File: src/rtl/rtc_uart_frame_ctrl_pkg.sv
`default_nettype none
// ============================================================================
// Module  : rtc_uart_frame_ctrl_pkg
// Brief   : Shared types and constants for the RTC-to-UART frame sequencer:
//           FSM state encoding, ASCII constants, frame length and slot decode.
// Revision: 1.0 - initial release
// ============================================================================
package rtc_uart_frame_ctrl_pkg;

  typedef enum logic [2:0] {
    ST_IDLE  = 3'd0,
    ST_LOAD  = 3'd1,
    ST_SEND  = 3'd2,
    ST_WAIT  = 3'd3,
    ST_GAP   = 3'd4,
    ST_DONE  = 3'd5,
    ST_ABORT = 3'd6
  } state_t;

  // Kind of byte carried by each position of "HH:MM:SS\r\n"
  typedef enum logic [1:0] {
    SLOT_DIGIT = 2'd0,
    SLOT_COLON = 2'd1,
    SLOT_CR    = 2'd2,
    SLOT_LF    = 2'd3
  } slot_t;

  localparam logic [7:0] ASCII_COLON = 8'h3A;
  localparam logic [7:0] ASCII_CR    = 8'h0D;
  localparam logic [7:0] ASCII_LF    = 8'h0A;
  localparam logic [7:0] ASCII_QMARK = 8'h3F;
  localparam logic [7:0] ASCII_ZERO  = 8'h30;

  localparam int         FRAME_LEN = 10;
  localparam logic [3:0] LAST_IDX  = 4'(FRAME_LEN - 1);

  // Map a frame position to the kind of byte it carries
  function automatic slot_t frame_slot(input logic [3:0] idx);
    slot_t s;
    case (idx)
      4'd2, 4'd5: s = SLOT_COLON;
      4'd8:       s = SLOT_CR;
      4'd9:       s = SLOT_LF;
      default:    s = SLOT_DIGIT;
    endcase
    return s;
  endfunction

endpackage
`default_nettype wire

File: src/rtl/rtc_uart_frame_ctrl_if.sv
`default_nettype none
// ============================================================================
// Module  : rtc_uart_frame_ctrl_if
// Brief   : Request/time inputs and byte-transmitter handshake of the frame
//           sequencer. master = requester + transmitter side, slave = sequencer.
// Revision: 1.0 - initial release
// ============================================================================
interface rtc_uart_frame_ctrl_if;
  logic       start;
  logic [7:0] hour_bcd;
  logic [7:0] min_bcd;
  logic [7:0] sec_bcd;
  logic       byte_send_en;
  logic [7:0] byte_data;
  logic       byte_tx_done;
  logic       busy;
  logic       frame_done;
  logic       err_timeout;

  modport master (
    output start, hour_bcd, min_bcd, sec_bcd, byte_tx_done,
    input  byte_send_en, byte_data, busy, frame_done, err_timeout
  );

  modport slave (
    input  start, hour_bcd, min_bcd, sec_bcd, byte_tx_done,
    output byte_send_en, byte_data, busy, frame_done, err_timeout
  );
endinterface
`default_nettype wire

File: src/rtl/rtc_uart_frame_ctrl_bcd_digit_ascii.sv
`default_nettype none
// ============================================================================
// Module  : bcd_digit_ascii
// Brief   : One BCD nibble to its ASCII digit; non-decimal nibbles become '?'.
// Revision: 1.0 - initial release
// ============================================================================
module bcd_digit_ascii
  import rtc_uart_frame_ctrl_pkg::*;
(
  input  logic [3:0] nibble,
  output logic [7:0] ascii
);

  // 0..9 map onto '0'..'9'; A..F are reported as '?'
  always_comb begin
    ascii = ASCII_QMARK;
    if (nibble <= 4'd9) ascii = ASCII_ZERO + {4'd0, nibble};
  end

endmodule
`default_nettype wire

File: src/rtl/rtc_uart_frame_ctrl.sv
`default_nettype none
// ============================================================================
// Module  : rtc_uart_frame_ctrl
// Brief   : Snapshots BCD hh/mm/ss on start and streams "HH:MM:SS\r\n" to a
//           byte transmitter, with an inter-byte gap and a tx_done watchdog.
// Revision: 1.0 - initial release
// ============================================================================
module rtc_uart_frame_ctrl
  import rtc_uart_frame_ctrl_pkg::*;
#(
  parameter int GAP_CYC     = 2,
  parameter int TIMEOUT_CYC = 1000000,
  parameter int CNT_W       = 20
) (
  input  logic                  clk,
  input  logic                  rstn,
  rtc_uart_frame_ctrl_if.slave  bus
);

  localparam logic [CNT_W-1:0] TIMEOUT_LAST = CNT_W'(TIMEOUT_CYC - 1);
  localparam logic [CNT_W-1:0] GAP_LAST     = CNT_W'(GAP_CYC - 1);
  localparam logic [CNT_W-1:0] CNT_MAX      = '1;

  state_t           state;
  logic [CNT_W-1:0] cnt;
  logic [3:0]       idx;
  logic [7:0]       snap_hour, snap_min, snap_sec;
  logic             send_en_q, busy_q, done_q, err_q;
  logic [7:0]       data_q;

  logic             tx_ok, timeout_hit, gap_end;
  logic [3:0]       nib;
  logic [7:0]       digit_ascii;
  logic [7:0]       next_byte;
  slot_t            slot;

  // tx_done only counts in WAIT, and beats a timeout landing on the same cycle
  assign tx_ok       = (state == ST_WAIT) && bus.byte_tx_done;
  assign timeout_hit = (state == ST_WAIT) && !bus.byte_tx_done && (cnt == TIMEOUT_LAST);
  assign gap_end     = (state == ST_GAP) && (cnt == GAP_LAST);

  // Nibble for the byte about to be sent; in LOAD the snapshot is not yet
  // valid, so byte 0 (hour tens) comes straight from the live input.
  always_comb begin
    nib = 4'h0;
    if (state == ST_LOAD) begin
      nib = bus.hour_bcd[7:4];
    end else begin
      case (idx)
        4'd0:    nib = snap_hour[7:4];
        4'd1:    nib = snap_hour[3:0];
        4'd3:    nib = snap_min[7:4];
        4'd4:    nib = snap_min[3:0];
        4'd6:    nib = snap_sec[7:4];
        4'd7:    nib = snap_sec[3:0];
        default: nib = 4'h0;
      endcase
    end
  end

  bcd_digit_ascii u_digit (
    .nibble (nib),
    .ascii  (digit_ascii)
  );

  // Select digit or punctuation for the byte about to be sent
  always_comb begin
    slot = (state == ST_LOAD) ? SLOT_DIGIT : frame_slot(idx);
    case (slot)
      SLOT_COLON: next_byte = ASCII_COLON;
      SLOT_CR:    next_byte = ASCII_CR;
      SLOT_LF:    next_byte = ASCII_LF;
      default:    next_byte = digit_ascii;
    endcase
  end

  // Frame sequencer; outputs are set on the edge that enters the state they belong to
  always_ff @(posedge clk) begin
    if (!rstn) begin
      state     <= ST_IDLE;
      send_en_q <= 1'b0;
      data_q    <= 8'h00;
      busy_q    <= 1'b0;
      done_q    <= 1'b0;
      err_q     <= 1'b0;
    end else begin
      send_en_q <= 1'b0;
      done_q    <= 1'b0;
      err_q     <= 1'b0;
      case (state)
        ST_IDLE: begin
          if (bus.start) begin
            state  <= ST_LOAD;
            busy_q <= 1'b1;
          end
        end
        ST_LOAD: begin
          state     <= ST_SEND;
          send_en_q <= 1'b1;
          data_q    <= next_byte;
        end
        ST_SEND: state <= ST_WAIT;
        ST_WAIT: begin
          if (tx_ok) begin
            if (idx == LAST_IDX) begin
              state  <= ST_DONE;
              done_q <= 1'b1;
            end else begin
              state <= ST_GAP;
            end
          end else if (timeout_hit) begin
            state <= ST_ABORT;
            err_q <= 1'b1;
          end
        end
        ST_GAP: begin
          if (gap_end) begin
            state     <= ST_SEND;
            send_en_q <= 1'b1;
            data_q    <= next_byte;
          end
        end
        ST_DONE, ST_ABORT: begin
          state  <= ST_IDLE;
          busy_q <= 1'b0;
        end
        default: begin
          state  <= ST_IDLE;
          busy_q <= 1'b0;
        end
      endcase
    end
  end

  // Shared gap/watchdog counter: cleared outside WAIT/GAP, saturating inside
  always_ff @(posedge clk) begin
    if (!rstn) begin
      cnt <= '0;
    end else begin
      case (state)
        ST_WAIT: begin
          if (tx_ok)               cnt <= '0;
          else if (cnt != CNT_MAX) cnt <= cnt + 1'b1;
        end
        ST_GAP: begin
          if (cnt != CNT_MAX) cnt <= cnt + 1'b1;
        end
        default: cnt <= '0;
      endcase
    end
  end

  // Byte index and time snapshot; inputs are only looked at in LOAD
  always_ff @(posedge clk) begin
    if (!rstn) begin
      idx       <= 4'd0;
      snap_hour <= 8'h00;
      snap_min  <= 8'h00;
      snap_sec  <= 8'h00;
    end else if (state == ST_LOAD) begin
      idx       <= 4'd0;
      snap_hour <= bus.hour_bcd;
      snap_min  <= bus.min_bcd;
      snap_sec  <= bus.sec_bcd;
    end else if (tx_ok && (idx != LAST_IDX)) begin
      idx <= idx + 4'd1;
    end
  end

  assign bus.byte_send_en = send_en_q;
  assign bus.byte_data    = data_q;
  assign bus.busy         = busy_q;
  assign bus.frame_done   = done_q;
  assign bus.err_timeout  = err_q;

endmodule
`default_nettype wire

File: src/flat_wrapper.sv
// flat-port wrapper written by rule: the top's interface ports become plain ports
module rtc_uart_frame_ctrl_flat import rtc_uart_frame_ctrl_pkg::*;
#(
  parameter int GAP_CYC     = 2,
  parameter int TIMEOUT_CYC = 1000000,
  parameter int CNT_W       = 20
)
  (clk, rstn, bus_start, bus_hour_bcd, bus_min_bcd, bus_sec_bcd, bus_byte_tx_done, bus_byte_send_en, bus_byte_data, bus_busy, bus_frame_done, bus_err_timeout);
  rtc_uart_frame_ctrl_if bus_i ();
  input  logic clk;
  input  logic rstn;
  input wire logic [$bits(bus_i.start)-1:0] bus_start;
  input wire logic [$bits(bus_i.hour_bcd)-1:0] bus_hour_bcd;
  input wire logic [$bits(bus_i.min_bcd)-1:0] bus_min_bcd;
  input wire logic [$bits(bus_i.sec_bcd)-1:0] bus_sec_bcd;
  input wire logic [$bits(bus_i.byte_tx_done)-1:0] bus_byte_tx_done;
  output wire logic [$bits(bus_i.byte_send_en)-1:0] bus_byte_send_en;
  output wire logic [$bits(bus_i.byte_data)-1:0] bus_byte_data;
  output wire logic [$bits(bus_i.busy)-1:0] bus_busy;
  output wire logic [$bits(bus_i.frame_done)-1:0] bus_frame_done;
  output wire logic [$bits(bus_i.err_timeout)-1:0] bus_err_timeout;
  assign bus_i.start = bus_start;
  assign bus_i.hour_bcd = bus_hour_bcd;
  assign bus_i.min_bcd = bus_min_bcd;
  assign bus_i.sec_bcd = bus_sec_bcd;
  assign bus_i.byte_tx_done = bus_byte_tx_done;
  assign bus_byte_send_en = bus_i.byte_send_en;
  assign bus_byte_data = bus_i.byte_data;
  assign bus_busy = bus_i.busy;
  assign bus_frame_done = bus_i.frame_done;
  assign bus_err_timeout = bus_i.err_timeout;
  rtc_uart_frame_ctrl #(.GAP_CYC(GAP_CYC), .TIMEOUT_CYC(TIMEOUT_CYC), .CNT_W(CNT_W)) u_core (.clk(clk), .rstn(rstn), .bus(bus_i));
endmodule
File: config.mk
export PLATFORM = ihp-sg13g2
export DESIGN_NAME = rtc_uart_frame_ctrl_flat
export DESIGN_NICKNAME = d
export VERILOG_FILES = /design/src/rtl/rtc_uart_frame_ctrl_pkg.sv /design/src/rtl/rtc_uart_frame_ctrl_if.sv /design/src/rtl/rtc_uart_frame_ctrl_bcd_digit_ascii.sv /design/src/rtl/rtc_uart_frame_ctrl.sv /design/src/flat_wrapper.sv
export SDC_FILE = /design/constraint.sdc
export NUM_CORES = 1
export LEC_CHECK = 0
export BUFFER_PORTS_ARGS = -buffer_cell sg13g2_buf_2
export CAP_MARGIN = 20
export CORE_MARGIN = 35
export CORE_UTILIZATION = 56
export CTS_BUF_LIST = sg13g2_buf_4
export CTS_CLUSTER_DIAMETER = 100
export DETAILED_ROUTE_END_ITERATION = 6
export MAX_ROUTING_LAYER = Metal4
export PLACE_DENSITY_LB_ADDON = 0.15
export SYNTH_ARGS = -nofsm -noshare
export SYNTH_HDL_FRONTEND = slang
export SYNTH_SLANG_ARGS = --single-unit
File: constraint.sdc
create_clock -name clk -period 1.68 [get_ports clk]
set_input_delay 0.084 -clock clk [delete_from_list [all_inputs] [get_ports clk]]
set_output_delay 0.084 -clock clk [all_outputs]
set_load 0.005 [all_outputs]
File: ihp-sg13g2_excerpts/config.mk
# From ihp-sg13g2/config.mk (excerpt)
# The design's config.mk overrides what is set with ?=.
export DONT_USE_CELLS += \
sg13g2_lgcp_1 \
sg13g2_sighold \
sg13g2_slgcp_1 \
sg13g2_dfrbp_2
export MIN_ROUTING_LAYER    ?= Metal2
export MAX_ROUTING_LAYER    ?= Metal5
File: ihp-sg13g2_excerpts/tech.lef
# From ihp-sg13g2/lef/sg13g2_tech.lef (excerpt)
LAYER Metal1
  TYPE ROUTING ;
  DIRECTION HORIZONTAL ;
  PITCH 0.42 ;
  WIDTH 0.16 ;
END Metal1
LAYER Metal2
  TYPE ROUTING ;
  DIRECTION VERTICAL ;
  PITCH 0.48 ;
  WIDTH 0.20 ;
END Metal2
LAYER Metal3
  TYPE ROUTING ;
  DIRECTION HORIZONTAL ;
  PITCH 0.42 ;
  WIDTH 0.20 ;
END Metal3
LAYER Metal4
  TYPE ROUTING ;
  DIRECTION VERTICAL ;
  PITCH 0.48 ;
  WIDTH 0.20 ;
END Metal4
LAYER Metal5
  TYPE ROUTING ;
  DIRECTION HORIZONTAL ;
  PITCH 0.42 ;
  WIDTH 0.20 ;
END Metal5
# From ihp-sg13g2/lef/sg13g2_stdcell.lef (excerpt)
SITE CoreSite
  CLASS CORE ;
  SIZE 0.48 BY 3.78 ;
END CoreSite
File: ihp-sg13g2_excerpts/setRC.tcl
# From ihp-sg13g2/setRC.tcl (excerpt)
# kohm/um and pF/um, for estimates until the routed wires are extracted.
set_layer_rc -layer Metal2 -resistance 2.53519E-03 -capacitance 1.69121E-04
set_layer_rc -layer Metal3 -resistance 1.54329E-03 -capacitance 1.82832E-04
set_layer_rc -layer Metal4 -resistance 6.31424E-04 -capacitance 1.66454E-04
set_layer_rc -layer Metal5 -resistance 6.84051E-04 -capacitance 8.57431E-05
set_wire_rc -signal -resistance 2.07259E-03 -capacitance 1.73072E-04
set_wire_rc -clock -resistance 2.48603E-03 -capacitance 1.44812E-04
File: ihp-sg13g2_excerpts/cells.lib
/* Parts of the Liberty data used for synthesis and timing (excerpt, values as in the source).
   Cells: for some kinds of gate, the type with the most total area after synthesis of the first
   run. Some cells of the worst setup path after synthesis of the first run are included. Some of
   that path's arcs have their delay table, in full. Further tables are examples, with their first
   few index points only. Other cells, attributes and tables are omitted. */
/* ihp-sg13g2/lib/sg13g2_stdcell_typ_1p20V_25C.lib */
library (sg13g2_stdcell_typ_1p20V_25C) {
  delay_model : table_lookup;
  capacitive_load_unit (1,pf);
  leakage_power_unit : "1pW";
  time_unit : "1ns";
  voltage_unit : "1V";
  nom_temperature : 25;
  nom_voltage : 1.2;
  operating_conditions (sg13g2_stdcell_typ_1p20V_25C) {
    process : 1;
    temperature : 25;
    voltage : 1.2;
  }
  power_lut_template (POWER_7x7ds1) {
    variable_1 : input_transition_time;
    variable_2 : total_output_net_capacitance;
  }
  lu_table_template (TIMING_DELAY_7x7ds1) {
    variable_1 : input_net_transition;
    variable_2 : total_output_net_capacitance;
  }
  power_lut_template (passive_POWER_7x1ds1) {
    variable_1 : input_transition_time;
  }
  cell (sg13g2_a21oi_1) {
    area : 9.072;
    cell_leakage_power : 114.477;
    pin (Y) {
      direction : "output";
      function : "!((A1*A2)+B1)";
      max_capacitance : 0.3;
    }
    pin (A1) {
      direction : "input";
      capacitance : 0.00301392;
    }
    pin (A2) {
      direction : "input";
      capacitance : 0.00304949;
    }
    pin (B1) {
      direction : "input";
      capacitance : 0.00287829;
    }
  }
  cell (sg13g2_and4_2) {
    area : 16.3296;
    pin (X) {
      direction : "output";
      function : "(A*B*C*D)";
      max_capacitance : 0.6;
      timing () {
        related_pin : "A";
        timing_sense : positive_unate;
        timing_type : combinational;
        cell_rise (TIMING_DELAY_7x7ds1) {
          index_1 ("0.0186, 0.0966, 0.174, 0.3294, 0.6408, 1.263, 2.5074");
          index_2 ("0.001, 0.0468, 0.078, 0.1296, 0.216, 0.36, 0.6");
          values ( \
            "0.14227, 0.241777, 0.28901, 0.363027, 0.483532, 0.683175, 1.01573", \
            "0.174226, 0.273951, 0.321487, 0.395438, 0.516409, 0.717071, 1.04849", \
            "0.202519, 0.303009, 0.350588, 0.424863, 0.54581, 0.745874, 1.07851", \
            "0.246947, 0.350296, 0.398105, 0.472495, 0.593498, 0.793834, 1.12605", \
            "0.312647, 0.424253, 0.472528, 0.545647, 0.667243, 0.867597, 1.19993", \
            "0.405162, 0.530017, 0.580158, 0.654325, 0.773821, 0.972674, 1.30435", \
            "0.534839, 0.684228, 0.736955, 0.815581, 0.936277, 1.13238, 1.46315" \
          );
        }
      }
    }
    pin (A) {
      direction : "input";
      capacitance : 0.00237367;
    }
    pin (B) {
      direction : "input";
      capacitance : 0.00249258;
    }
    pin (C) {
      direction : "input";
      capacitance : 0.00249039;
    }
    pin (D) {
      direction : "input";
      capacitance : 0.0024971;
    }
  }
  cell (sg13g2_dfrbpq_1) {
    area : 48.9888;
    cell_leakage_power : 510.516;
    pin (Q) {
      direction : "output";
      function : "IQ";
      max_capacitance : 0.3;
    }
    pin (CLK) {
      direction : "input";
      capacitance : 0.00276968;
      internal_power () {
        rise_power (passive_POWER_7x1ds1) {
          index_1 ("0.0186, 0.0966");
          values ( \
            "0.0110468, 0.0106605" \
          );
        }
      }
    }
    pin (D) {
      direction : "input";
      capacitance : 0.00141962;
    }
    pin (RESET_B) {
      direction : "input";
      capacitance : 0.00508666;
    }
    ff (IQ,IQN) {
      clear : "RESET_B'";
      clocked_on : "CLK";
      next_state : "D";
    }
  }
  cell (sg13g2_nand2_1) {
    area : 7.2576;
    cell_leakage_power : 81.2456;
    pin (Y) {
      direction : "output";
      function : "!(A*B)";
      max_capacitance : 0.3;
      internal_power () {
        related_pin : "B";
        rise_power (POWER_7x7ds1) {
          index_1 ("0.0186, 0.0966, 0.174");
          index_2 ("0.001, 0.0234, 0.039");
          values ( \
            "0.00191815, 0.00206323, 0.00203896", \
            "0.00176814, 0.00192937, 0.00193448", \
            "0.00188254, 0.00186873, 0.00190522" \
          );
        }
      }
    }
    pin (A) {
      direction : "input";
      capacitance : 0.00288593;
    }
    pin (B) {
      direction : "input";
      capacitance : 0.00297812;
    }
  }
  cell (sg13g2_nand4_1) {
    area : 10.8864;
    pin (Y) {
      direction : "output";
      function : "!(A*B*C*D)";
      max_capacitance : 0.3;
      timing () {
        related_pin : "D";
        timing_sense : negative_unate;
        timing_type : combinational;
        cell_fall (TIMING_DELAY_7x7ds1) {
          index_1 ("0.0186, 0.0966, 0.174, 0.3294, 0.6408, 1.263, 2.5074");
          index_2 ("0.001, 0.0234, 0.039, 0.0648, 0.108, 0.18, 0.3");
          values ( \
            "0.0829563, 0.26089, 0.383439, 0.585524, 0.924268, 1.4886, 2.429", \
            "0.108794, 0.289985, 0.412895, 0.615797, 0.954387, 1.51909, 2.45905", \
            "0.1265, 0.313436, 0.436884, 0.639755, 0.978807, 1.54337, 2.48389", \
            "0.15249, 0.354015, 0.480567, 0.684932, 1.02435, 1.58912, 2.53059", \
            "0.187634, 0.422377, 0.557601, 0.77073, 1.11463, 1.68012, 2.62139", \
            "0.228723, 0.531543, 0.685669, 0.918641, 1.28188, 1.86062, 2.80524", \
            "0.284925, 0.693449, 0.885356, 1.15815, 1.56272, 2.18255, 3.1595" \
          );
        }
      }
    }
    pin (A) {
      direction : "input";
      capacitance : 0.00287103;
    }
    pin (B) {
      direction : "input";
      capacitance : 0.00301034;
    }
    pin (C) {
      direction : "input";
      capacitance : 0.00302907;
    }
    pin (D) {
      direction : "input";
      capacitance : 0.00299934;
    }
  }
}
# Cells and area after synthesis of the first run, for the excerpt's cell types
# synth_cells_by_type
cell,n,area_um2
dfrbpq_1,60,2939.3
nand2_1,60,435.5
a21oi_1,40,362.9
nand4_1,7,76.2
and4_2,1,16.3
types not in the excerpt (30),195,2017.2
total,363,5847.4

# Cell delays on the worst setup path before layout of the first run
# Ideal clock, no wire load.
# synth_launch
kind,register -> register
launch_clk_at_ns,0.0000
# synth_arcs
cell,pins,edges,input_slew_ns,fanout,output_load_pF,arc_delay_ns,out_arrival_ns
dfrbpq_1,CLK->Q,rise->rise,0.0000,6,0.0195,0.2012,0.2012
and4_2,A->X,rise->rise,0.0883,5,0.0173,0.2063,0.4075
nand4_1,D->Y,rise->fall,0.0702,4,0.0131,0.1972,0.6047
or2_2,B->X,fall->fall,0.1817,4,0.0168,0.2064,0.8111
nor3_2,B->Y,fall->rise,0.0571,2,0.0082,0.1095,0.9205
nand4_1,D->Y,rise->fall,0.0964,1,0.0036,0.1293,1.0498
buf_4,A->X,fall->fall,0.0858,6,0.0319,0.1164,1.1662
buf_16,A->X,fall->fall,0.0407,10,0.0587,0.0839,1.2502
a21oi_2,A1->Y,fall->rise,0.0276,1,0.0014,0.0467,1.2969
# synth_path_end
t_arrival_ns,1.2969
required_time_ns,1.5530
slack_ns,0.2561

==> impl_results.md, run 1 <==
* Failing checks: fanout limit
* Hold Path Cell Cnt at 3
* WP data required at 1.82 ns
* TNS Setup at 0 ns
* NetSw at 0.000891 W
* Combinational Power Share at 0.211
* Yosys warning count at 1
* Number of global-route vias before repair at 2932
* Setup crit start kind: flop
* Mapped Cells at 363
* Average size of a mapped cell at 16.1 sq um
* FF-to-FF Start: u_core.cnt[0]
* Die Width at 172 um
* FF-to-FF setup slack at 0.13 ns
* CTS Root Cell: buf_4
* GRT Total Usage at 0.0740
* GR peak layer: Metal2
* Starting Density at 0.585
* Synth unique cells at 35
* Leakage power at 209 nW
* NumNets Final at 534
* Clk sinks at 60
* Worst min path class: input port to flop
* Io pins at 40
* Hold Crit Endpoint: u_core.idx[0]
* CTS tree: done
* Reg2reg path depth at 7
* Residual DRC count at 0
* Min-delay src: bus_byte_tx_done
* Row count at 26
* Final WS setup at 0.127 ns
* Design Power at 0.00388 W
* Crit share post-route at 0.925
* Clock Skew at 0.00529 ns
* Port Buffers at 37
* Global-route wire length before repair at 18.2 mm
* Area post-placement at 6610 sq um
* Fmax at 644 MHz
* Overflow after GRT at 0
* Main synth FF type: dfrbpq_1
* Status: finished with violations
* Initial antenna violation count at 0
* CP arrival at 1.69 ns
* Ratio of cells with drive above 1 in the final layout at 0.142
* Max-fanout violation count at 1
* Sw frac at 0.230
* Detailed Routing Iterations Pass 1 at 4
* Critical path fanouts, max at 7
* TritonCTS Buffers at 17
* PwrDens at 533 nW/um^2
* Yosys reg bits at 60
* Critical path class: flop to flop
* Place WS at 0.163 ns
* Post-synthesis sequential area ratio at 0.503
* Area of the die at 29600 sq um
* Grt Metal4 use at 0
* Clock transition at path regs at 0.04 ns
* Clock power frac at 0.182
* RD Place Congestion at 0.629
* Via Count at 2853
* # Taps at 0
* Die height at 172 um
* Finished Cell Area at 7280 sq um
* Flop pwr share at 0.607
* Grt Metal2 use at 0.133
* Slew headroom at 0.847
* Worst Max-Slew Pin Slew at 0.384 ns
* Final setup vio count at 0
* Vias/cell at 5.62
* Latest clock arrival within the worst-skew pair at 0.28 ns
* Max cap viols at 0
* 1st-iter DRT viols at 111
* Crit Reg-Reg Endpoint: u_core.cnt[1]
* Largest net degree at the start of global routing at 17
* Placeable core region at 10000 sq um
* CP Capture Type: flop
* Post-synth design cell area at 5850 sq um
* Internal power at 0.00299 W
* Grt Metal3 use at 0.0857
* Final Hold Fails at 0
* CTS H-tree lvls at 4
* Post-route ant nets at 0
* Layout area overhead at 24.4%
* Final min period at 1.55 ns
* Wirelength per Cell at 21.9 um
* Peak VDD IR at 4.49 mV
* Slew Viols, Final at 0
* Routed wire length at 11.1 mm
* Clock tree buffer depth at 2
* Layout fillers at 459
* Antenna Cells at 0
* Post-DP HPWL at 8.35 mm
-- sequential cells by signal, indices dropped and copies added (netlist names) --
register	flops
u_core.cnt	20
u_core.idx	4
u_core.bus.err_timeout	1
u_core.state	3
u_core.bus.byte_data	5
u_core.snap_sec	8
u_core.bus.byte_send_en	1
u_core.bus.busy	1
u_core.bus.frame_done	1
u_core.snap_min	8
u_core.snap_hour	8
-- power groups by stage --
stage               sequential, W  clock, W  combinational [W]
finish                    0.00236  0.000704           0.000820
global route              0.00237  0.000781           0.000929
CTS                       0.00236  0.000725           0.000815
detailed placement        0.00238         0           0.000776
global placement          0.00237         0           0.000762
floorplan                 0.00235         0           0.000523
-- through the flow --
step / cells / util / hold slack (ns)
floorplan: 423 / - / 0.190
global placement: 463 / 0.661 / 0.255
detailed placement: 463 / 0.661 / 0.259
CTS: 507 / 0.726 / 0.00654
global route: 508 / 0.728 / 0.0215
finish: 508 / 0.728 / 0.0383
-- area by class of cell --
type,instances,area (sq um),area share
tie cells,62,450,0.0618
multi-input cells,262,2600,0.357
repair buffers,86,931,0.128
inverters,17,92.5,0.0127
clock inverters,4,21.8,0.00299
flip-flops and latches,60,2940,0.404
clock buffers,17,247,0.0339
-- placed cells by master, fill, tap and decap left out, types with 12 or more instances in the layout --
cell type / Yosys / final
nor2_1: 23 / 23
buf_2: 0 / 40
o21ai_1: 20 / 20
inv_1: 17 / 21
buf_4: 1 / 17
mux2_1: 12 / 12
dfrbpq_1: 60 / 60
a21oi_1: 40 / 40
nand3_1: 12 / 12
buf_1: 20 / 21
nand2_1: 60 / 60
dlygate4sd3_1: 0 / 24
tiehi: 1 / 60
-- repair_timing --
| item | in CTS | in global routing |
|---|---|---|
| endpoints found under the setup margin | 0 | 5 |
| hold endpoints to repair | 23 | 1 |
| hold buffers | 23 | 1 |
| gates resized for setup | 0 | 2 |
| setup buffers | 0 | 0 |
-- routing by layer --
| metal | vias to the layer above | part of all wire | wire length (um) |
|---|---|---|---|
| Metal1 | 1520 | - | - |
| Metal2 | 1272 | 0.51 | 5720 |
| Metal3 | 61 | 0.46 | 5110 |
| Metal4 | 0 | 0.026 | 291 |
| Metal5 | - | 0 | 0 |
-- cells by family (layout without fill, tap and decap cells) --
group	after synthesis	after routing	share of synthesized area
compound gates	86	86	0.150
xor+xnor	12	12	0.0298
buf+inv	39	124	0.0509
flops	60	60	0.503
mux	12	12	0.0372
other cells	2	62	0.00248
simple gates	152	152	0.227
-- synth_stat cells, types with 7 or more instances --
cell / count / area [sq um]
a21oi_1: 40 / 363
a22oi_1: 10 / 108
nand3_1: 12 / 109
mux2_1: 12 / 218
buf_1: 20 / 145
nand2_1: 60 / 435
and2_1: 7 / 63.5
nor2_1: 23 / 167
inv_1: 17 / 92.5
nor3_1: 7 / 63.5
nor2b_1: 8 / 72.6
nand4_1: 7 / 76.2
dfrbpq_1: 60 / 2940
a21oi_2: 10 / 145
o21ai_1: 20 / 181
xnor2_1: 8 / 116
nor4_1: 9 / 98.0
-- how the worst max path moves through the flow --
stage                  start              to  depth (start not counted)
2_1_floorplan  u_core.cnt[0]  u_core.cnt[10]                          8
3_3_place_gp   u_core.cnt[0]  u_core.cnt[12]                          7
3_5_place_dp   u_core.cnt[0]  u_core.cnt[12]                          7
4_1_cts        u_core.cnt[0]  u_core.cnt[12]                          7
5_1_grt        u_core.cnt[0]  u_core.cnt[12]                          7
6_report       u_core.cnt[0]   u_core.cnt[1]                          7
-- worst max-delay path, cell delays in order (launching register included) --
cell and delay, ns:
dfrbpq_1 0.25, and4_2 0.23, nand4_1 0.16, or2_2 0.20
nor3_2 0.14, nand4_1 0.18, buf_2 0.17, a21oi_1 0.09
Note: power is estimated with default switching activity, not from simulation.
==> run 2: changes to the inputs <==
--- a/config.mk
+++ b/config.mk
@@ -13,7 +13,7 @@
 export CTS_CLUSTER_DIAMETER = 100
 export DETAILED_ROUTE_END_ITERATION = 6
 export MAX_ROUTING_LAYER = Metal4
-export PLACE_DENSITY_LB_ADDON = 0.15
+export PLACE_DENSITY = 0.87
 export SYNTH_ARGS = -nofsm -noshare
 export SYNTH_HDL_FRONTEND = slang
 export SYNTH_SLANG_ARGS = --single-unit
==> run 2 against run 1 <==
Net effect: the run still ends with fanout limit unresolved; wire length increased by 3.6%; first-iteration DRC count increased by 62%; sequential power about the same; design area about the same; sequential share of layout area about the same; flip-flop and latch count unchanged; worst setup slack got worse by 0.0087 ns; core utilization about the same; register-to-register slack about the same; die area unchanged; clock-buffer cell count unchanged.
==> impl_results.md, run 2 (same netlist as run 1, synthesis figures left out) <==
* Placeable core region at 10000 sq um (unchanged)
* CTS H-tree lvls at 4 (unchanged)
* Most frequent cells in the layout: 60 x nand2_1, 60 x dfrbpq_1, 60 x tiehi
* Post-DP HPWL at 8.58 mm (+2.7%)
* Io pins at 40 (unchanged)
* Residual DRC count at 0 (unchanged)
* Final Hold Fails at 0 (unchanged)
* Clock Skew at 0.00492 ns (-0.000370 ns)
* Area post-placement at 6600 sq um (-0.14%)
* Port Buffers at 37 (unchanged)
* CP startpoint: u_core.cnt[0]
* Metal4 wire length at 325 um (+12%)
* Starting Density at 0.585 (unchanged)
* TNS Setup at 0 ns (unchanged)
* Metal2 wire length at 6.29 mm (+9.9%)
* Worst Path Buf+Inv at 2 (+1)
* Status: finished with violations
* Row count at 26 (unchanged)
* Max-fanout violation count at 1 (unchanged)
* NumNets Final at 536 (+0.37%)
* Failing checks: fanout limit
* Worst path slowest cell: dfrbpq_1
* Crit share post-route at 0.930 (+0.00516)
* CTS Root Cell: buf_4
* Clk sinks at 60 (unchanged)
* Worst min path class: input port to flop
* FF-to-FF setup slack at 0.12 ns (about the same)
* 1st-iter DRT viols at 180 (+62%)
* CP dominant cell by count: nand4_1
* WP data required at 1.83 ns (about the same)
* Peak VDD IR at 5.41 mV (+21%)
* Slew headroom at 0.848 (+0.00133)
* Final min period at 1.56 ns (+0.00868 ns)
* Vias/cell at 5.71 (+1.6%)
* CP Capture Type: flop
* Fmax at 640 MHz (-0.56%)
* Finished Cell Area at 7280 sq um (about the same)
* Area of the die at 29600 sq um (unchanged)
* FF-to-FF Start: u_core.cnt[0]
* Top delay family on crit path: simple AND/OR/NAND/NOR gates
* Antenna Cells at 0 (unchanged)
* RD Place Congestion at 0.633 (+0.70%)
* CP arrival at 1.71 ns (+0.02 ns)
* Min-delay src: bus_byte_tx_done
* Number of global-route vias before repair at 2924 (-0.27%)
* TritonCTS Buffers at 17 (unchanged)
* Largest register FFs at 20 (unchanged)
* Clock transition at path regs at 0.04 ns (about the same)
* Die height at 172 um (unchanged)
* Leakage power at 208 nW (-0.39%)
* Metal3 wire length at 4.91 mm (-4.0%)
* Largest stage delay, worst path at 0.24 ns (about the same)
* Clock tree buffer depth at 2 (unchanged)
* Overflow after GRT at 0 (unchanged)
* Via Count at 2910 (+2.0%)
* Global-route wire length before repair at 18.4 mm (+1.1%)
* Hold Path Cell Cnt at 3 (unchanged)
* Setup crit start kind: flop
* Slew Viols, Final at 0 (unchanged)
* CTS tree: done
* Latest clock arrival within the worst-skew pair at 0.29 ns (about the same)
* WP depth at 8 (+1)
* Wirelength per Cell at 22.6 um (+3.1%)
* Critical path fanouts, max at 6 (-1)
* Max cap viols at 0 (unchanged)
* GRT Total Usage at 0.0765 (+0.00255)
* Largest net degree at the start of global routing at 17 (unchanged)
* RSZ-0062 raised after global routing: false
* Final setup vio count at 0 (unchanged)
* Crit path cell chain: and4_2 -> nand4_1 -> or2_2 -> nor3_2 -> nand4_1 -> buf_2 -> buf_1 -> a21oi_1
* Critical path class: flop to flop
* Initial antenna violation count at 0 (unchanged)
* PwrDens at 532 nW/um^2 (-0.12%)
* Worst Max-Slew Pin Slew at 0.381 ns (-0.00333 ns)
* Design Power at 0.00387 W (-0.15%)
* Reg2reg path depth at 8 (+1)
* Routed wire length at 11.5 mm (+3.6%)
* Die Width at 172 um (unchanged)
* Detailed Routing Iterations Pass 1 at 4 (unchanged)
* # Taps at 0 (unchanged)
* Ratio of cells with drive above 1 in the final layout at 0.139 (-0.00252)
* Largest register by flop count: u_core.cnt
* Post-route ant nets at 0 (unchanged)
* Layout area overhead at 24.4% (about the same)
run 2: cell types whose count changed in the layout (fill, tap and decap cells not counted), sizes merged:
| cell | change |
|---|---|
| buf | +2 |
run 2: through the flow:
| step | hold WS, ns | util | setup WS (ns) | instances |
|---|---|---|---|---|
| after CTS | 0.0274 | 0.726 | 0.0370 | 509 |
| final | 0.0439 | 0.728 | 0.118 | 510 |
| after global routing | 0.0202 | 0.728 | 0.0197 | 510 |
| after detailed placement | 0.254 | 0.660 | 0.0564 | 464 |
| after global placement | 0.255 | 0.660 | 0.185 | 464 |
| after floorplan | 0.190 | - | 0.256 | 423 |
run 2: worst paths after layout:
path / to
max: u_core.cnt[0]
min: u_core.idx[0]
max reg2reg: u_core.cnt[0]
min reg2reg: u_core.snap_hour[6]
run 2: power by group:
group	internal [W]	switching (W)
clock network	0.000374	0.000335
logic	0.000336	0.000469
registers	0.00226	0.000103
total	0.00297	0.000906
run 2: per-layer routing:
| metal | part of all wire | global-route usage | vias up |
|---|---|---|---|
| Metal1 | - | - | 1537 |
| Metal2 | 0.55 | 0.149 | 1307 |
| Metal3 | 0.43 | 0.0800 | 66 |
| Metal4 | 0.028 | 0 | 0 |
| Metal5 | 0 | - | - |
run 2: final cells by class:
cell class,count,area (sq um)
repair buffers,88,929
flip-flops and latches,60,2940
multi-input cells,262,2600
clock buffers,17,247
inverters,17,92.5
tie cells,62,450
clock inverters,4,21.8
fillers,462,2730
run 2: tightest hold or removal path: stages:
cell and delay, ns:
buf_2 0.09, a21oi_1 0.08, nor3_1 0.04
run 2: timing repair:
item | 4_1_cts | 5_1_grt
gates resized for setup | 0 | 1
hold buffers | 24 | 0
setup buffers | 0 | 1
setup endpoints to repair | 0 | 14
endpoints found under the hold margin | 24 | 0
==> run 3: changes to the inputs <==
--- a/config.mk
+++ b/config.mk
@@ -7,13 +7,14 @@
 export LEC_CHECK = 0
 export BUFFER_PORTS_ARGS = -buffer_cell sg13g2_buf_2
 export CAP_MARGIN = 20
+export CORE_ASPECT_RATIO = 0.8
 export CORE_MARGIN = 35
 export CORE_UTILIZATION = 56
 export CTS_BUF_LIST = sg13g2_buf_4
 export CTS_CLUSTER_DIAMETER = 100
 export DETAILED_ROUTE_END_ITERATION = 6
 export MAX_ROUTING_LAYER = Metal4
-export PLACE_DENSITY = 0.87
+export PLACE_DENSITY = 0.8
 export SYNTH_ARGS = -nofsm -noshare
 export SYNTH_HDL_FRONTEND = slang
 export SYNTH_SLANG_ARGS = --single-unit
==> run 3 against run 2 <==
Net effect: the run still ends with fanout limit unresolved; non-clock buffer count unchanged; total power rose by 0.18%; sequential power about the same; sequential share of layout area unchanged; flip-flop and latch count unchanged; maximum frequency shrank 1.8%; clock-buffer cell count unchanged; cell count unchanged; clock power shrank 1%; die area up 0.30%; via count decreased by 3.9%; largest power group unchanged; highest routed layer unchanged.
==> impl_results.md, run 3 (same netlist as run 1, synthesis figures left out) <==
* Max cap viols at 0 (unchanged)
* Die height at 161 um (-6.3%)
* Worst path slowest cell: dfrbpq_1
* Detailed Routing Iterations Pass 1 at 4 (unchanged)
* Wirelength per Cell at 22.3 um (-1.2%)
* Largest stage delay, worst path at 0.24 ns (about the same)
* Fmax at 629 MHz (-1.8%)
* CTS H-tree lvls at 4 (unchanged)
* Die Width at 184 um (+7.0%)
* Port Buffers at 37 (unchanged)
* NumNets Final at 536 (unchanged)
* Critical path fanouts, max at 8 (+2)
* Crit share post-route at 0.947 (+0.0170)
* CP dominant cell by count: nand4_1
* Place WS at 0.0637 ns (+0.00734 ns)
* Number of global-route vias before repair at 2915 (-0.31%)
* Slew headroom at 0.810 (-0.0378)
* Global-route wire length before repair at 18.2 mm (-0.98%)
* Ratio of cells with drive above 1 in the final layout at 0.139 (unchanged)
* Starting Density at 0.591 (+0.00654)
* Worst Path Buf+Inv at 1 (-1)
* PwrDens at 533 nW/um^2 (+0.18%)
* Status: finished with violations
* WP data required at 1.83 ns (about the same)
* Row count at 23 (-12%)
* TNS Setup at 0 ns (unchanged)
* Vias/cell at 5.48 (-3.9%)
* Peak VDD IR at 6.04 mV (+12%)
* Final setup vio count at 0 (unchanged)
* Worst min path class: input port to flop
* Initial antenna violation count at 0 (unchanged)
* Crit path cell chain: and4_2 -> nand4_1 -> or2_2 -> nor3_2 -> nand4_1 -> buf_2 -> a21oi_1
* Largest register by flop count: u_core.cnt
* Critical path class: flop to flop
* Reg2reg path depth at 7 (-1)
* RD Place Congestion at 0.617 (-2.6%)
* Clock tree buffer depth at 2 (unchanged)
* Core Util, Final at 0.736 (+0.00814)
* Failing checks: fanout limit
* Antenna Cells at 0 (unchanged)
* Routed wire length at 11.4 mm (-1.2%)
* Area of the die at 29700 sq um (+0.30%)
* Post-DP HPWL at 8.52 mm (-0.73%)
* FF-to-FF Start: u_core.cnt[0]
* CP Capture Type: flop
* Termination of the worst setup path: u_core.cnt[12]
* Via Count at 2796 (-3.9%)
* RSZ-0062 raised after global routing: false
* CP arrival at 1.74 ns (+0.03 ns)
* WP depth at 7 (-1)
* CP startpoint: u_core.cnt[0]
* Final Hold Fails at 0 (unchanged)
* Most frequent cells in the layout: 60 x nand2_1, 60 x dfrbpq_1, 60 x tiehi
* Final min period at 1.59 ns (+0.0286 ns)
* # Taps at 0 (unchanged)
* Io pins at 40 (unchanged)
* Overflow after GRT at 0 (unchanged)
* 1st-iter DRT viols at 119 (-34%)
* Placeable core region at 9890 sq um (-1.1%)
* Clock transition at path regs at 0.04 ns (about the same)
* Worst Max-Slew Pin Slew at 0.475 ns (+0.0947 ns)
* Layout fillers at 450 (-2.6%)
* FF-to-FF setup slack at 0.09 ns (-0.03 ns)
* CTS Root Cell: buf_4
* GRT Total Usage at 0.0720 (-0.00446)
* Post-route ant nets at 0 (unchanged)
* Clk sinks at 60 (unchanged)
* CTS tree: done
* Latest clock arrival within the worst-skew pair at 0.28 ns (about the same)
* Layout area overhead at 24.4% (unchanged)
* TritonCTS Buffers at 17 (unchanged)
* Final WS setup at 0.0894 ns (-0.0286 ns)
* Leakage power at 203 nW (-2.3%)
* Top delay family on crit path: simple AND/OR/NAND/NOR gates
* Largest register FFs at 20 (unchanged)
* Max-fanout violation count at 1 (unchanged)
* Residual DRC count at 0 (unchanged)
* Setup crit start kind: flop
* # Post-CTS Setup Buffers at 0 (unchanged)
* Crit Reg-Reg Endpoint: u_core.cnt[12]
* Slew Viols, Final at 0 (unchanged)
* Clock Skew at 0.00739 ns (+0.00247 ns)
* Largest net degree at the start of global routing at 17 (unchanged)
* Design Power at 0.00388 W (+0.18%)
==> run 3: how the worst min path moves through the flow <==
stage,from,to,slack (ns),cells after the start
after global placement,bus_sec_bcd[3],u_core.snap_sec[3],0.25,3
after floorplan,bus_hour_bcd[0],u_core.snap_hour[0],0.19,2
after CTS,bus_byte_tx_done,u_core.idx[0],0.02,3
final,bus_byte_tx_done,u_core.idx[0],0.04,3
after detailed placement,bus_min_bcd[6],u_core.snap_min[6],0.26,3
after global routing,bus_byte_tx_done,u_core.idx[0],0.03,3
==> run 3: layout make-up <==
cell class                      instances  area, sq um  area share
Multi-Input combinational cell        262         2600       0.357
Tie cell                               62          450      0.0618
Inverter                               17         92.5      0.0127
Clock buffer                           17          247      0.0339
Timing Repair Buffer                   88          929       0.128
Clock inverter                          4         21.8     0.00299
Sequential cell                        60         2940       0.404
==> run 3: per-stage QoR <==
| step | hold slack [ns] | cell area (sq um) | std cells |
|---|---|---|---|
| 2_1_floorplan | 0.190 | 6280 | 423 |
| 3_3_place_gp | 0.254 | 6610 | 465 |
| 3_5_place_dp | 0.260 | 6610 | 465 |
| 4_1_cts | 0.0237 | 7270 | 510 |
| 5_1_grt | 0.0256 | 7280 | 510 |
| 6_report | 0.0401 | 7280 | 510 |
==> run 3: worst register-to-register path, stage delays in order, from the launching register on <==
cell,delay (ns)
dfrbpq_1,0.24
and4_2,0.24
nand4_1,0.16
or2_2,0.19
nor3_2,0.13
nand4_1,0.22
buf_2,0.19
a21oi_1,0.09
==> run 3: routing by layer <==
metal	wire (um)	up-vias	share of wire	GRT usage
Metal3	5400	40	0.47	0.0888
Metal5	0	-	0	-
Metal4	136	0	0.012	0.000584
Metal1	-	1530	-	-
Metal2	5840	1226	0.51	0.122
==> run 3: timing repair <==
action | in CTS | in global routing
resized for setup | 0 | 1
endpoints found under the hold margin | 24 | 0
hold buffers | 24 | 0
endpoints found under the setup margin | 0 | 8
==> run 3: report_power, final <==
part | total (W) | internal (W) | switching [W]
Combinational | 0.000827 | 0.000345 | 0.000482
Clock | 0.000701 | 0.000374 | 0.000328
Sequential | 0.00235 | 0.00226 | 0.0000954
